**config.mk**
```make
export PLATFORM = asap7
export DESIGN_NAME = fifo_flow_ctrl
export DESIGN_NICKNAME = d
export VERILOG_FILES = /design/src/rtl/fifo_flow_ctrl_pkg.sv /design/src/rtl/fifo_flow_ctrl_occupancy.sv /design/src/rtl/fifo_flow_ctrl.sv
export SDC_FILE = /design/constraint.sdc
export NUM_CORES = 1
export LEC_CHECK = 0
export BUFFER_PORTS_ARGS = -buffer_cell BUFx4_ASAP7_75t_R
export CAP_MARGIN = 15
export CORE_MARGIN = 0.75
export CORE_UTILIZATION = 42
export CORNER = TC
export DETAILED_ROUTE_END_ITERATION = 16
export PLACE_DENSITY_LB_ADDON = 0.15
export SYNTH_ARGS = -nofsm -noshare
export SYNTH_HDL_FRONTEND = slang
export SYNTH_SLANG_ARGS = --single-unit
```
**constraint.sdc**
```tcl
# times in ps, capacitances in fF
create_clock -name clk -period 668 [get_ports clk]
set_input_delay 100.2 -clock clk [delete_from_list [all_inputs] [get_ports clk]]
set_output_delay 100.2 -clock clk [all_outputs]
set_load 2 [all_outputs]
```
**src/rtl/fifo_flow_ctrl_pkg.sv**
```systemverilog
// Shared definitions for the FIFO flow controller: default geometry, idle-mode
// encoding, handshake FSM states and the per-mode grant thresholds.
package fifo_flow_ctrl_pkg;

    localparam int unsigned ADDRSIZE  = 10;
    localparam int unsigned DEPTH     = 2 ** ADDRSIZE;
    localparam int unsigned NUM_MODES = 6;

    // mode = {widle, ridle}; codes 6 and 7 are illegal
    typedef enum logic [2:0] {
        MODE_0 = 3'd0,
        MODE_1 = 3'd1,
        MODE_2 = 3'd2,
        MODE_3 = 3'd3,
        MODE_4 = 3'd4,
        MODE_5 = 3'd5
    } mode_e;

    typedef enum logic [1:0] {
        ST_IDLE,
        ST_W_ACK,
        ST_R_ACK,
        ST_RELEASE
    } state_e;

    typedef int unsigned thresh_t [NUM_MODES];

    // Minimum free entries to grant a write / used entries to grant a read
    localparam thresh_t WR_THRESH_DEF = '{560, 792, 95, 560, 1, 327};
    localparam thresh_t RD_THRESH_DEF = '{1, 1, 1, 1, 274, 1};

    function automatic logic mode_legal(input logic [2:0] m);
        return m <= 3'(MODE_5);
    endfunction

endpackage

```
**src/rtl/fifo_flow_ctrl_occupancy.sv**
```systemverilog
// FIFO occupancy: modular pointer subtract, registered used/free counts and
// full/empty flags (one cycle behind the pointers).
// Ports: clk, rst (sync, active-high), wptr_i/rptr_i binary pointers with wrap
// MSB, used_cnt_o/free_cnt_o counts, wfull_o/rempty_o flags.
module fifo_occupancy #(
    parameter int unsigned ADDRSIZE = 10
) (
    input  logic                clk,
    input  logic                rst,
    input  logic [ADDRSIZE:0]   wptr_i,
    input  logic [ADDRSIZE:0]   rptr_i,
    output logic [ADDRSIZE:0]   used_cnt_o,
    output logic [ADDRSIZE:0]   free_cnt_o,
    output logic                wfull_o,
    output logic                rempty_o
);
    import fifo_flow_ctrl_pkg::*;

    localparam int unsigned      CNT_W    = ADDRSIZE + 1;
    localparam logic [CNT_W-1:0] FULL_CNT = CNT_W'(2 ** ADDRSIZE);

    logic [CNT_W-1:0] used_raw;
    logic [CNT_W-1:0] used_d;
    logic [CNT_W-1:0] used_q;
    logic [CNT_W-1:0] free_q;
    logic             wfull_q;
    logic             rempty_q;

    // Subtract at pointer width so wrap falls out of the modulus
    assign used_raw = wptr_i - rptr_i;
    assign used_d   = (used_raw > FULL_CNT) ? FULL_CNT : used_raw;

    always_ff @(posedge clk) begin
        if (rst) begin
            used_q   <= '0;
            free_q   <= FULL_CNT;
            wfull_q  <= 1'b0;
            rempty_q <= 1'b1;
        end else begin
            used_q   <= used_d;
            free_q   <= FULL_CNT - used_d;
            wfull_q  <= (used_d == FULL_CNT);
            rempty_q <= (used_d == '0);
        end
    end

    // Pointers more than DEPTH apart indicate broken upstream pointer logic
    always_ff @(posedge clk) begin
        if (!rst) begin
            assert (used_raw <= FULL_CNT);
        end
    end

    assign used_cnt_o = used_q;
    assign free_cnt_o = free_q;
    assign wfull_o    = wfull_q;
    assign rempty_o   = rempty_q;

endmodule

```
**src/rtl/fifo_flow_ctrl.sv**
```systemverilog
// FIFO flow controller: grants producer writes and consumer reads through a
// four-phase req/ack handshake against per-idle-mode thresholds, with
// alternating priority on contention and an ack-hold watchdog.
// Ports: clk, rst (sync, active-high), wptr/rptr pointers, wreq/rreq requests,
// widle/ridle idle codes, wack/rack acks, wfull/rempty flags, used_cnt/free_cnt
// counts, mode_err/timeout_err one-cycle error pulses.
module fifo_flow_ctrl #(
    parameter int unsigned                 ADDRSIZE  = fifo_flow_ctrl_pkg::ADDRSIZE,
    parameter int unsigned                 TIMEOUT   = 64,
    parameter fifo_flow_ctrl_pkg::thresh_t WR_THRESH = fifo_flow_ctrl_pkg::WR_THRESH_DEF,
    parameter fifo_flow_ctrl_pkg::thresh_t RD_THRESH = fifo_flow_ctrl_pkg::RD_THRESH_DEF
) (
    input  logic                clk,
    input  logic                rst,
    input  logic [ADDRSIZE:0]   wptr,
    input  logic [ADDRSIZE:0]   rptr,
    input  logic                wreq,
    input  logic                rreq,
    input  logic [1:0]          widle,
    input  logic                ridle,
    output logic                wack,
    output logic                rack,
    output logic                wfull,
    output logic                rempty,
    output logic [ADDRSIZE:0]   used_cnt,
    output logic [ADDRSIZE:0]   free_cnt,
    output logic                mode_err,
    output logic                timeout_err
);
    import fifo_flow_ctrl_pkg::*;

    localparam int unsigned WDW = (TIMEOUT > 1) ? $clog2(TIMEOUT) : 1;

    logic [ADDRSIZE:0] used_w;
    logic [ADDRSIZE:0] free_w;
    logic              wfull_w;
    logic              rempty_w;

    fifo_occupancy #(.ADDRSIZE(ADDRSIZE)) u_occ (
        .clk        (clk),
        .rst        (rst),
        .wptr_i     (wptr),
        .rptr_i     (rptr),
        .used_cnt_o (used_w),
        .free_cnt_o (free_w),
        .wfull_o    (wfull_w),
        .rempty_o   (rempty_w)
    );

    logic [2:0]  mode_c;
    logic        mode_ok_c;
    logic [31:0] wr_thr_c;
    logic [31:0] rd_thr_c;
    logic        wok_c;
    logic        rok_c;
    logic        held_req_c;

    state_e         state_q;
    logic           wack_q;
    logic           rack_q;
    logic           prio_w_q;
    logic           owner_w_q;
    logic [WDW-1:0] wdog_q;
    logic           mode_err_q;
    logic           timeout_err_q;

    assign mode_c    = {widle, ridle};
    assign mode_ok_c = mode_legal(mode_c);

    // Threshold lookup; illegal modes never reach a grant decision
    always_comb begin
        wr_thr_c = '0;
        rd_thr_c = '0;
        for (int unsigned i = 0; i < NUM_MODES; i++) begin
            if (mode_c == 3'(i)) begin
                wr_thr_c = WR_THRESH[i];
                rd_thr_c = RD_THRESH[i];
            end
        end
    end

    assign wok_c      = (32'(free_w) >= wr_thr_c) && !wfull_w;
    assign rok_c      = (32'(used_w) >= rd_thr_c) && !rempty_w;
    assign held_req_c = owner_w_q ? wreq : rreq;

    // Handshake FSM with registered acks and error pulses
    always_ff @(posedge clk) begin
        if (rst) begin
            state_q       <= ST_IDLE;
            wack_q        <= 1'b0;
            rack_q        <= 1'b0;
            prio_w_q      <= 1'b1;
            owner_w_q     <= 1'b0;
            wdog_q        <= '0;
            mode_err_q    <= 1'b0;
            timeout_err_q <= 1'b0;
        end else begin
            mode_err_q    <= 1'b0;
            timeout_err_q <= 1'b0;
            case (state_q)
                ST_IDLE: begin
                    if ((wreq || rreq) && !mode_ok_c) begin
                        mode_err_q <= 1'b1;
                    end else if (wreq && wok_c && (!(rreq && rok_c) || prio_w_q)) begin
                        state_q   <= ST_W_ACK;
                        wack_q    <= 1'b1;
                        owner_w_q <= 1'b1;
                        wdog_q    <= '0;
                        if (rreq && rok_c) begin
                            prio_w_q <= 1'b0;
                        end
                    end else if (rreq && rok_c) begin
                        state_q   <= ST_R_ACK;
                        rack_q    <= 1'b1;
                        owner_w_q <= 1'b0;
                        wdog_q    <= '0;
                        if (wreq && wok_c) begin
                            prio_w_q <= 1'b1;
                        end
                    end
                end
                ST_W_ACK, ST_R_ACK: begin
                    if (!held_req_c) begin
                        wack_q  <= 1'b0;
                        rack_q  <= 1'b0;
                        state_q <= ST_RELEASE;
                    end else if ((TIMEOUT != 0) && (wdog_q == WDW'(TIMEOUT - 1))) begin
                        wack_q        <= 1'b0;
                        rack_q        <= 1'b0;
                        timeout_err_q <= 1'b1;
                        state_q       <= ST_RELEASE;
                    end else begin
                        wdog_q <= wdog_q + WDW'(1);
                    end
                end
                ST_RELEASE: begin
                    // Wait out a timed-out requester still holding req high
                    if (!held_req_c) begin
                        state_q <= ST_IDLE;
                    end
                end
                default: state_q <= ST_IDLE;
            endcase
        end
    end

    assign wack        = wack_q;
    assign rack        = rack_q;
    assign wfull       = wfull_w;
    assign rempty      = rempty_w;
    assign used_cnt    = used_w;
    assign free_cnt    = free_w;
    assign mode_err    = mode_err_q;
    assign timeout_err = timeout_err_q;

endmodule

```
* Yosys cells after proc, flatten, opt, wreduce, memory -nomap -nowiden
Index checks and enable logic that the tools add are counted.
** Word-level totals
- Logic and storage cells :: 112
- Input port bits :: 29
- Output and inout port bits :: 28
- Bits in registers :: 38
** Operators by class
- $lt $le $gt $ge :: 4
- Muxes and demuxes :: 43
- Add/subtract/negate cells :: 3
- Reductions and logical operators :: 27
- Equality and inequality tests :: 19
- Bitwise gates (word level) :: 4
** Operator list (number)
- 32-bit 2-to-1 mux :: 10
- 11-bit by 32-bit greater-or-equal comparator with 1-bit output :: 2
- 6-bit 2-to-1 mux :: 5
- 1-bit 2-to-1 mux :: 16
- 2-bit != test, second input constant :: 7
- 2-bit 2-to-1 mux :: 6
- 6-bit one-hot mux with 2 select lines :: 1
- 4-bit AND reduction :: 3
- 11-bit == test, second input constant :: 1
- 11-bit > comparator, second input constant :: 1
- 11-bit logical NOT :: 1
- 11-bit 2-to-1 mux :: 1
- 11-bit subtractor :: 1
- 11-bit subtractor, first input constant :: 1
- 10-bit 2-to-1 mux :: 1
- 5-bit AND reduction :: 2
- 6-bit by 1-bit adder with 6-bit output, second input constant :: 1
- 3-bit by 2-bit == test with 1-bit output, second input constant :: 2
- 3-bit == test, second input constant :: 2
- 6-bit == test, second input constant :: 1
- 1-bit logical AND :: 6
- 3-bit != test, second input constant :: 2
- 2-bit one-hot mux with 3 select lines :: 1
- 2-bit nonzero test :: 3
- 13 further kinds :: 23

* Logic depth before layout (Yosys ltp)
Gate-level depths: netlist (run 1).
- Depth in word-level cells :: 16
- Depth in mapped cells :: 13
- Mapped depth without buffers :: 11

* Modules after synthesis
Synthesis (run 1) repeated with hierarchy kept, for this count alone.
** Unflattened totals
- Cell total of the unflattened synthesis :: 388
- Area, all modules :: 47.108 µm²
** By module, submodules not included
- fifo_occupancy :: cells each 208, sequential area each 6.124 µm², instances 1, area each 26.506 µm²
- fifo_flow_ctrl :: cells each 180, sequential area each 4.082 µm², instances 1, area each 20.602 µm²

* Worst setup path after synthesis (run 1)
OpenSTA, ideal clock, no wires.
- Kind :: input port to flip-flop
- From :: input port rptr[0]
- To :: register u_occ.used_q[7] (netlist: u_occ.used_cnt_o[7])
- Buffers on the path :: 2
- Cell stages on the path :: 13
- Data required time :: 647.8 ps
- Arrival time :: 425.9 ps
- Path slack :: 221.9 ps
- Setup time :: 20.2 ps
- Path through :: INVx1 > NOR2x1 > FAx1 > MAJx2 > MAJx2 > XNOR2x2 > AND5x1 > AND4x1 > AOI21x1 > OR2x2 > BUFx6f > BUFx12f > NOR2x2
** Between the ends
- Word-level cells in the longest chain between the ends :: 3
** RTL lines
- start, declared :: line fifo_flow_ctrl.sv:16 : input logic [ADDRSIZE:0] rptr,
- 11-bit subtractor * :: line fifo_flow_ctrl_occupancy.sv:30 : assign used_raw = wptr_i - rptr_i;
- 11-bit > comparator :: line fifo_flow_ctrl_occupancy.sv:31 : assign used_d = (used_raw > FULL_CNT) ? FULL_CNT : used_raw;
- 11-bit 2-to-1 mux * :: line fifo_flow_ctrl_occupancy.sv:31
- end signal, assigned :: line fifo_flow_ctrl_occupancy.sv:40 : used_q <= used_d;
- end, declared :: line fifo_flow_ctrl_occupancy.sv:24 : logic [CNT_W-1:0] used_q;
Every way passes the cells marked *; elsewhere a longest branch is shown, timed or not.
A chain may end at the register's enable or synchronous reset.

* Worst setup path after layout (run 1)
- From :: input port rptr[0]
- To :: register u_occ.free_q[2] (netlist: u_occ.free_cnt_o[2])
** Between the ends
- Word-level cells in the longest chain between the ends :: 4
** RTL lines
- 11-bit subtractor * :: line fifo_flow_ctrl_occupancy.sv:30
- 11-bit > comparator :: line fifo_flow_ctrl_occupancy.sv:31
- 11-bit 2-to-1 mux * :: line fifo_flow_ctrl_occupancy.sv:31
- 11-bit subtractor * :: line fifo_flow_ctrl_occupancy.sv:41 : free_q <= FULL_CNT - used_d;
- end signal, assigned :: line fifo_flow_ctrl_occupancy.sv:41
- end, declared :: line fifo_flow_ctrl_occupancy.sv:25 : logic [CNT_W-1:0] free_q;
Marks and branches as above.

==> results by group, run 1 <==
STA
  – Tmin final: 442 ps
  – Worst Setup Slack, final: 226 ps
  – Period utilization: 66.1%
  – Worst-Margin Slew: around 130 ps
  – Slew Limit Headroom: around 60%
  – Setup_tns: 0 ps
  – Max Transition Viols Final: 0
  – Final Hold Fails: 0
  – Max Fclk: around 2300 MHz
  – Hold_ws: between 60 and 70 ps
  – # setup viols final: 0
  – RSZ-0062 raised after global routing: no
  – Clk_skew: a little over 6 ps

Worst setup path
  – Worst setup SP type: input port
  – Critical path data required time: between 700 and 800 ps
  – Worst R2R Path Depth: 7
  – Arrival time worst endpoint: roughly 480 ps
  – CP endpoint kind: register
  – CP max FO: 15
  – Setup CP Type: input port to register

Clocking
  – CTS root buffer: BUFx2
  – Worst skew pair latency: 53 ps
  – CTS Buffer Depth: 2
  – CTS sink cnt: 35
  – CTS tree: built
  – # hold bufs at CTS: 0
  – Setup Fix Bufs, Post-CTS: 0
  – CTS H-tree depth: 2
  – Inserted Clock Buffers: 5
  – Clock transition at the registers of the reported paths: between 30 and 40 ps
  – Post-cts resize count: 0

Min path
  – Hold path cells: 2
  – Min-delay worst type: register to register

Synthesis
  – Syn Nets: between 300 and 400
  – Post-synthesis register bit count: 35
  – Register area share after synthesis: approximately a quarter
  – Synth Instances: 314
  – Ys async rst share: 0%
  – Top post-synthesis cells by area: DFFHQNx1, XNOR2x2, INVx1, AO21x1, AND2x2
  – Avg Inst Size Synth: approximately 0.12 um^2
  – Top FF cell, synth: DFFHQNx1
  – Synth top area share: about a quarter
  – Commonest cells in the netlist: INVx1, DFFHQNx1, XNOR2x2
  – Synth cell types: between 40 and 50
  – Syn Std Cell Area: between 30 and 40 um^2
  – Ys Warns: 1
  – Cell taking the most area after synthesis: DFFHQNx1
  – Top-count cell post-synth: INVx1

Placement
  – GPL Wtd Cong: approximately 0.53
  – IO buf count: between 50 and 60
  – Placement Setup Slack: ~170 ps
  – Post-DP HPWL: roughly 540 um

Floorplan
  – FP Rows: 35
  – Core Region: between 90 and 100 um^2
  – Die area: about 120 um^2
  – Die Y: 11.1 um
  – I/O pins: 57
  – Initial Util: between 40% and 50%
  – Die Wd: about 11 um

Detailed routing
  – Post-route ant nets: 0
  – Via Count: between 2,000 and 3,000
  – Routed vias/inst: a little over 6
  – Residual DRC count: 0
  – Routed WL: approximately 640 um
  – First-pass DRT Iterations: 4
  – DRT iter0 DRCs: 77
  – Drt wl/cell: 1.47 um

Power
  – Peak supply drop: between 2000 and 2500 uV
  – Leak: between 0.03 and 0.04 uW
  – Pwr dens: approximately 5600 mW/mm^2

Status
  – Status: finished, final reports clean

GRT
  – Total congestion overflow: 0
  – First-pass GRT wire length: around 1100 um
  – Vias in the first global route: roughly 2,700
  – Overall routing resource usage: roughly 6.7%
  – Pin count of the biggest net entering global routing: 16

Final layout
  – Area Overhead vs Synth: 19.3%
  – Final core occ: 50.8%
  – Share of cells above drive strength 1: a little over two fifths
  – Final #Nets: between 300 and 400
  – Fillers: about 500
  – Antenna cell count: 0

Run
  – Maxcap violations: 0
-- worst paths after layout --
kind	end	start	slack, ps
worst max-delay path	u_occ.free_cnt_o[2]	rptr[0]	226
worst min-delay path	wack	wack	66
worst min register to register	wack	wack	66
worst max register to register	state_q[1]	wdog_q[0]	354
-- critical path: stages --
cell	delay (ps)
BUFx4	23
INVx1	13
NOR2x1	16
FAx1	33
MAJx2	33
MAJx2	30
XNOR2x2	34
AND5x1	41
AND4x1	34
AOI21x1	19
OR2x2	70
NOR2x1	24
-- layout by cell type, fill, tap and decap left out, types with 7 or more instances in the layout --
cell / netlist / layout
OA21x2: 13 / 13
XNOR2x2: 22 / 22
BUFx4: 0 / 56
NOR2x1: 15 / 15
OR3x1: 17 / 17
AND2x2: 17 / 17
NOR2x2: 10 / 10
OA211x2: 12 / 12
INVx1: 53 / 53
DFFHQNx1: 35 / 35
AOI21x1: 7 / 7
NAND2x1: 10 / 10
AO21x1: 18 / 18
AND3x1: 15 / 15
-- final cells by class --
| class | instances | area [um^2] | share of cell area (%) |
|---|---|---|---|
| multi-input cells | 215 | 24.8 | 54.1 |
| well taps | 70 | 2.04 | 4.45 |
| clock buffers | 7 | 0.685 | 1.49 |
| inverters | 54 | 2.38 | 5.18 |
| repair buffers | 56 | 5.72 | 12.5 |
| flip-flops and latches | 35 | 10.2 | 22.3 |
-- logic make-up (layout without fill, tap and decap cells) --
group | Yosys count | in the layout | share of synthesized area [%]
compound gates | 84 | 84 | 26.5
fa+ha+maj | 3 | 3 | 1.21
xor+xnor | 27 | 27 | 11.4
flops | 35 | 35 | 26.6
simple gates | 101 | 101 | 25.5
buf+inv | 64 | 117 | 8.84
-- layer usage --
layer	GRT usage (%)	up-vias	wire length [um]
M1	-	1171	-
M2	15.9	1396	277
M3	13.2	99	313
M4	1.38	27	31
M5	2.19	0	20
M6	0	0	0
M7	0	-	0
-- where the power goes --
part / total (uW) / internal (uW) / switching (uW) / leakage (uW)
registers: 86.2 / 77.8 / 8.40 / 0.00782
clock network: 36.6 / 16.6 / 20.0 / 0.000784
logic: 136 / 68.9 / 67.1 / 0.0293
-- stage by stage --
stage          area (um^2)  instances  power (uW)
6_report              45.9        437         259
5_1_grt               45.9        437         269
4_1_cts               45.9        437         260
3_5_place_dp          45.2        430         225
3_3_place_gp          45.2        430         225
2_1_floorplan         38.4        314         201
-- sequential cells by signal, indices dropped and copies added (netlist names) --
signal	count
wdog_q	6
prio_w_q	1
u_occ.free_cnt_o	11
rack	1
u_occ.used_cnt_o	10
mode_err	1
owner_w_q	1
state_q	2
wack	1
timeout_err	1
Power figures use the tool's default switching activity.
==> run 2: changes to the inputs <==
- clock period: 668 -> 410 ps (I/O delays scaled with it)
==> run 2 against run 1 <==
  * Die area stayed put
  * Non-clock buffer count is 17 higher
  * Wire length is 1.7% higher
  * Global-route usage hardly changed
  * Largest cell class unchanged
==> results by group, run 2 (synthesis results as in run 1) <==
STA
  – Period utilization: between 80% and 90%
  – Hold_ws: 30.2 ps (was 66.1 ps)
  – Slew Limit Headroom: 71.5% (was 59.3%)
  – Tmin final: between 300 and 400 ps
  – Worst Setup Slack, final: 57.0 ps (was 226 ps)
  – Worst-Margin Slew: 91.3 ps (was 130 ps)
  – Max Transition Viols Final: 0 (unchanged)
  – Max Fclk: roughly 2800 MHz
  – Final Hold Fails: 0 (unchanged)
  – # setup viols final: 0 (unchanged)
  – RSZ-0062 raised after global routing: no (unchanged)
  – Clk_skew: 5.30 ps (was 6.05 ps)

Floorplan
  – Initial Util: 42.6% (unchanged)
  – Die area: 122 um^2 (unchanged)
  – Die Y: 11.1 um (unchanged)
  – FP Rows: 35 (unchanged)
  – Core Region: 90.3 um^2 (unchanged)
  – Die Wd: 11.1 um (unchanged)
  – I/O pins: 57 (unchanged)

Min path
  – Hold Crit Start: rst (was wack)
  – Min-delay worst type: input port to register (was register to register)
  – Hold path cells: 2 (unchanged)
  – Hold EP: wack (unchanged)

Final layout
  – Area Overhead vs Synth: 23.6% (was 19.3%)
  – Share of cells above drive strength 1: 45.5% (was 42.8%)
  – Fillers: 516 (was 498)
  – Leading cell types in the layout, fill and taps excluded: BUFx4, INVx1, DFFHQNx1 (unchanged)
  – Final core occ: 52.6% (was 50.8%)
  – Max FFs per register: 11 (unchanged)
  – Commonest non-fill, non-tap cell in the layout: BUFx4 (unchanged)
  – Final #Nets: 414 (was 397)
  – Antenna cell count: 0 (unchanged)

Clocking
  – # hold bufs at CTS: 0 (unchanged)
  – CTS Buffer Depth: 2 (unchanged)
  – CTS H-tree depth: 2 (unchanged)
  – CTS sink cnt: 35 (unchanged)
  – CTS root buffer: BUFx2 (unchanged)
  – CTS tree: built (unchanged)
  – Post-cts resize count: 0 (unchanged)
  – Inserted Clock Buffers: 5 (unchanged)
  – Setup Fix Bufs, Post-CTS: 0 (unchanged)
  – Worst skew pair latency: 53 ps (about the same)
  – Clock transition at the registers of the reported paths: 34 ps (was 35 ps)

Detailed routing
  – Routed vias/inst: 6.04 (was 6.16)
  – Drt wl/cell: 1.44 um (was 1.47 um)
  – Routed WL: 653 um (was 642 um)
  – Residual DRC count: 0 (unchanged)
  – First-pass DRT Iterations: 2 (was 4)
  – Via Count: 2,747 (was 2,693)
  – Post-route ant nets: 0 (unchanged)
  – DRT iter0 DRCs: 66 (was 77)

GRT
  – Overall routing resource usage: 6.74% (was 6.71%)
  – Vias in the first global route: 2,698 (was 2,654)
  – Pin count of the biggest net entering global routing: 14 (was 16)
  – First-pass GRT wire length: 1110 um (was 1120 um)
  – Total congestion overflow: 0 (unchanged)

Worst setup path
  – Setup CP Type: input port to register (unchanged)
  – CP max FO: 5 (was 15)
  – Arrival time worst endpoint: 391 ps (was 476 ps)
  – Max stage delay cell, worst path: AND5x1 (was OR2x2)
  – CP peak stage delay: 39 ps (was 70 ps)
  – Crit-path cells: BUFx4, INVx1, NOR2x1, FAx1, MAJx2, MAJx2, XNOR2x2, AND5x1, AND4x1, AOI21x1, OR2x2, BUFx6f, NOR2x1 (was BUFx4, INVx1, NOR2x1, FAx1, MAJx2, MAJx2, XNOR2x2, AND5x1, AND4x1, AOI21x1, OR2x2, NOR2x1)
  – Crit Reg-Reg Startpoint: u_occ.free_cnt_o[4] (was wdog_q[0])
  – Worst setup SP type: input port (unchanged)
  – Worst R2R Path Depth: 9 (was 7)
  – R2r endpoint: wdog_q[0] (was state_q[1])
  – Critical path data required time: 448 ps (was 702 ps)
  – Worst reg2reg setup slack: 88 ps (was 354 ps)
  – CP endpoint kind: register (unchanged)

Power
  – Leak: 0.0404 uW (was 0.0380 uW)
  – Peak supply drop: 3540 uV (was 2360 uV)
  – Pwr dens: 9020 mW/mm^2 (was 5650 mW/mm^2)

Run
  – Maxcap violations: 0 (unchanged)

Status
  – Status: finished, final reports clean (unchanged)

Placement
  – GPL Wtd Cong: 0.525 (about the same)
  – Post-DP HPWL: 556 um (was 538 um)
  – Placement Setup Slack: -2.77 ps (was 171 ps)
  – IO buf count: 56 (unchanged)
-- run 2: final cells by class --
type | instances | area, um^2 | area share (%)
tap | 70 | 2.04 | 4.30
inverter | 54 | 2.38 | 5.00
clock buffer | 8 | 0.671 | 1.41
sequential | 35 | 10.2 | 21.5
multi-input combinational | 215 | 24.8 | 52.3
timing repair buffer | 73 | 7.38 | 15.5
-- run 2: worst max-delay path by stage --
stage                  from                   to  cells after the start
global route        rptr[0]  u_occ.free_cnt_o[4]                     13
floorplan           rptr[0]  u_occ.used_cnt_o[7]                     13
CTS                 rptr[0]  u_occ.free_cnt_o[2]                     13
global placement    rptr[0]  u_occ.free_cnt_o[4]                     13
finish              rptr[0]  u_occ.free_cnt_o[2]                     13
detailed placement  rptr[0]  u_occ.free_cnt_o[4]                     13
-- run 2: worst max-delay path, delay by kind of cell --
kind / cells / cell delay (ps)
AO/OA/AOI/OAI: 1 / 13
XOR/XNOR: 1 / 33
adder cells (fa/ha/maj): 3 / 91
buffers and inverters: 3 / 57
AND/OR/NAND/NOR: 5 / 133
-- run 2: through the flow --
| step | power, uW | instances | cell area (um^2) | setup TNS, ps |
|---|---|---|---|---|
| after global placement | 377 | 447 | 46.8 | -0.0241 |
| final | 429 | 455 | 47.5 | 0 |
| after global routing | 446 | 455 | 47.5 | 0 |
| after detailed placement | 378 | 447 | 46.8 | -9.57 |
| after CTS | 431 | 455 | 47.5 | 0 |
| after floorplan | 328 | 314 | 38.4 | 0 |
-- run 2: report_power, final --
part / switching [uW] / total, uW / internal (uW)
sequential: 13.7 / 140 / 127
combinational: 111 / 232 / 121
clock: 32.7 / 56.3 / 23.6
total: 157 / 429 / 271
-- run 2: per-layer routing --
layer	GRT usage [%]	part of all wire, %	wire (um)
M6	0	0	0
M4	1.64	5.5	36
M5	2.32	3.7	24
M7	0	0	0
M3	13.0	47	309
M2	15.9	43	283
==> run 3: changes to the inputs <==
- CORE_MARGIN: 0.75 -> default
==> run 3 against run 2 <==
  * Setup slack worse by 3.5 ps
  * Clock-buffer cell count decreased by 2
  * Via count is 1.4% higher
  * Highest routed layer unchanged
  * Critical endpoint is now u_occ.free_cnt_o[7]
  * Global-route usage down 0.66 points
  * Cell area down 1.5%
  * Largest power group unchanged
  * Sequential cell count is the same
  * Clock power decreased by 21%
==> results by group, run 3 (synthesis results as in run 1) <==
Run
  – Maxcap violations: 0 (unchanged)

Final layout
  – Leading cell types in the layout, fill and taps excluded: BUFx4, INVx1, DFFHQNx1 (unchanged)
  – Antenna cell count: 0 (unchanged)
  – Share of cells above drive strength 1: 44.4% (was 45.5%)
  – Non-Filler Instances: 448 (was 455)
  – Post-route cell area: 46.8 um^2 (was 47.5 um^2)
  – Commonest non-fill, non-tap cell in the layout: BUFx4 (unchanged)
  – Area Overhead vs Synth: 21.7% (was 23.6%)
  – Seq. cell area: 10.2 um^2 (unchanged)
  – Final #Nets: 409 (was 414)
  – Fillers: 475 (was 516)
  – Final core occ: 52.1% (was 52.6%)
  – Max FFs per register: 11 (unchanged)
  – Multi-input gate area: 24.8 um^2 (unchanged)

Detailed routing
  – Residual DRC count: 0 (unchanged)
  – DRT iter0 DRCs: 59 (was 66)
  – Routed WL: 657 um (was 653 um)
  – Drt wl/cell: 1.47 um (was 1.44 um)
  – Via Count: 2,786 (was 2,747)
  – First-pass DRT Iterations: 4 (was 2)
  – Post-route ant nets: 0 (unchanged)
  – Routed vias/inst: 6.22 (was 6.04)

GRT
  – M4 usage: 1.81% (was 1.64%)
  – Overall routing resource usage: 6.08% (was 6.74%)
  – M2 Resource Use GR: 13.8% (was 15.9%)
  – GRT busiest layer: M2 (unchanged)
  – Vias in the first global route: 2,647 (was 2,698)
  – First-pass GRT wire length: 1120 um (was 1110 um)
  – Total congestion overflow: 0 (unchanged)
  – Pin count of the biggest net entering global routing: 14 (unchanged)
  – M3 global-route usage: 11.7% (was 13.0%)

STA
  – Period utilization: 87.0% (was 86.1%)
  – Hold_ws: 32.6 ps (was 30.2 ps)
  – Tmin final: 357 ps (was 353 ps)
  – Final Hold Fails: 0 (unchanged)
  – RSZ-0062 raised after global routing: no (unchanged)
  – Max Fclk: 2800 MHz (was 2830 MHz)
  – Clk_skew: 4.81 ps (was 5.30 ps)
  – Max Transition Viols Final: 0 (unchanged)
  – # setup viols final: 0 (unchanged)
  – Worst-Margin Slew: 90.7 ps (was 91.3 ps)
  – Slew Limit Headroom: 71.7% (was 71.5%)

Worst setup path
  – Worst setup SP type: input port (unchanged)
  – Arrival time worst endpoint: 393 ps (was 391 ps)
  – Setup CP Type: input port to register (unchanged)
  – CP endpoint kind: register (unchanged)
  – CP max FO: 7 (was 5)
  – Critical path data required time: 446 ps (was 448 ps)

Status
  – Status: finished, final reports clean (unchanged)

Clocking
  – # hold bufs at CTS: 0 (unchanged)
  – CTS sink cnt: 35 (unchanged)
  – Setup Fix Bufs, Post-CTS: 0 (unchanged)
  – CTS H-tree depth: 2 (unchanged)
  – Clock transition at the registers of the reported paths: 31 ps (was 34 ps)
  – CTS Buffer Depth: 2 (unchanged)
  – Inserted Clock Buffers: 5 (unchanged)
  – CTS tree: built (unchanged)
  – Worst skew pair latency: 51 ps (was 53 ps)
  – Post-cts resize count: 0 (unchanged)
  – CTS root buffer: BUFx2 (unchanged)

Floorplan
  – Die Y: 11.6 um (was 11.1 um)
  – Die Wd: 11.6 um (was 11.1 um)
  – FP Rows: 35 (unchanged)
  – Die area: 134 um^2 (was 122 um^2)
  – I/O pins: 57 (unchanged)
  – Core Region: 89.8 um^2 (was 90.3 um^2)
  – Initial Util: 42.8% (was 42.6%)

Placement
  – DP Cell Count: 442 (was 447)
  – IO buf count: 56 (unchanged)
  – GPL Wtd Cong: 0.521 (was 0.525)
  – Area after DPL: 46.3 um^2 (was 46.8 um^2)
  – Post-DP HPWL: 552 um (was 556 um)

Min path
  – Min-delay worst type: input port to register (unchanged)

Power
  – Peak supply drop: 3500 uV (was 3540 uV)
  – Pwr dens: 8850 mW/mm^2 (was 9020 mW/mm^2)
  – Leak: 0.0394 uW (was 0.0404 uW)
  – Total power draw: 414 uW (was 429 uW)
## run 3: cell types whose count changed in the layout (fill, tap and decap cells not counted)
cell / change
BUFx6f: -1
BUFx4f: -2
BUFx3: -4
## run 3: worst paths after layout
path | depth (start not counted) | to | slack, ps | startpoint
min reg2reg | 2 | wack | 67 | wack
max reg2reg | 9 | wdog_q[0] | 94 | u_occ.free_cnt_o[4]
max | 13 | u_occ.free_cnt_o[7] | 53 | rptr[0]
min | 2 | wack | 33 | rst
## run 3: cell type report
| cell class | instances | area share [%] |
|---|---|---|
| Inverter | 54 | 5.08 |
| Sequential cell | 35 | 21.8 |
| Tap cell | 70 | 4.36 |
| Timing Repair Buffer | 68 | 14.7 |
| Multi-Input combinational cell | 215 | 53.1 |
| Clock buffer | 6 | 0.935 |
## run 3: per-layer routing
layer	routed length, um	part of all wire [%]	up-vias
M7	0	0	-
M6	0	0	0
M5	27	4.1	0
M4	51	7.8	29
M3	305	46	121
M2	272	41	1443
M1	-	-	1193
## run 3: stage by stage
stage / setup WS, ps / TNS [ps]
2_1_floorplan: 2.57 / 0
6_report: 53.5 / 0
4_1_cts: 54.3 / 0
3_5_place_dp: -3.61 / -15.7
5_1_grt: 44.1 / 0
3_3_place_gp: -0.219 / -0.219
## run 3: worst max-delay path, cell delays in order
cell	delay (ps)
BUFx4	21
INVx1	11
NOR2x1	16
FAx1	25
MAJx2	34
MAJx2	33
XNOR2x2	34
AND5x1	39
AND4x1	34
AOI21x1	14
OR2x2	28
BUFx6f	26
NOR3x1	15
## run 3: power breakdown
part / internal [uW] / switching [uW] / total (uW)
Combinational: 118 / 110 / 229
Sequential: 127 / 13.7 / 141
Clock: 14.9 / 29.8 / 44.7
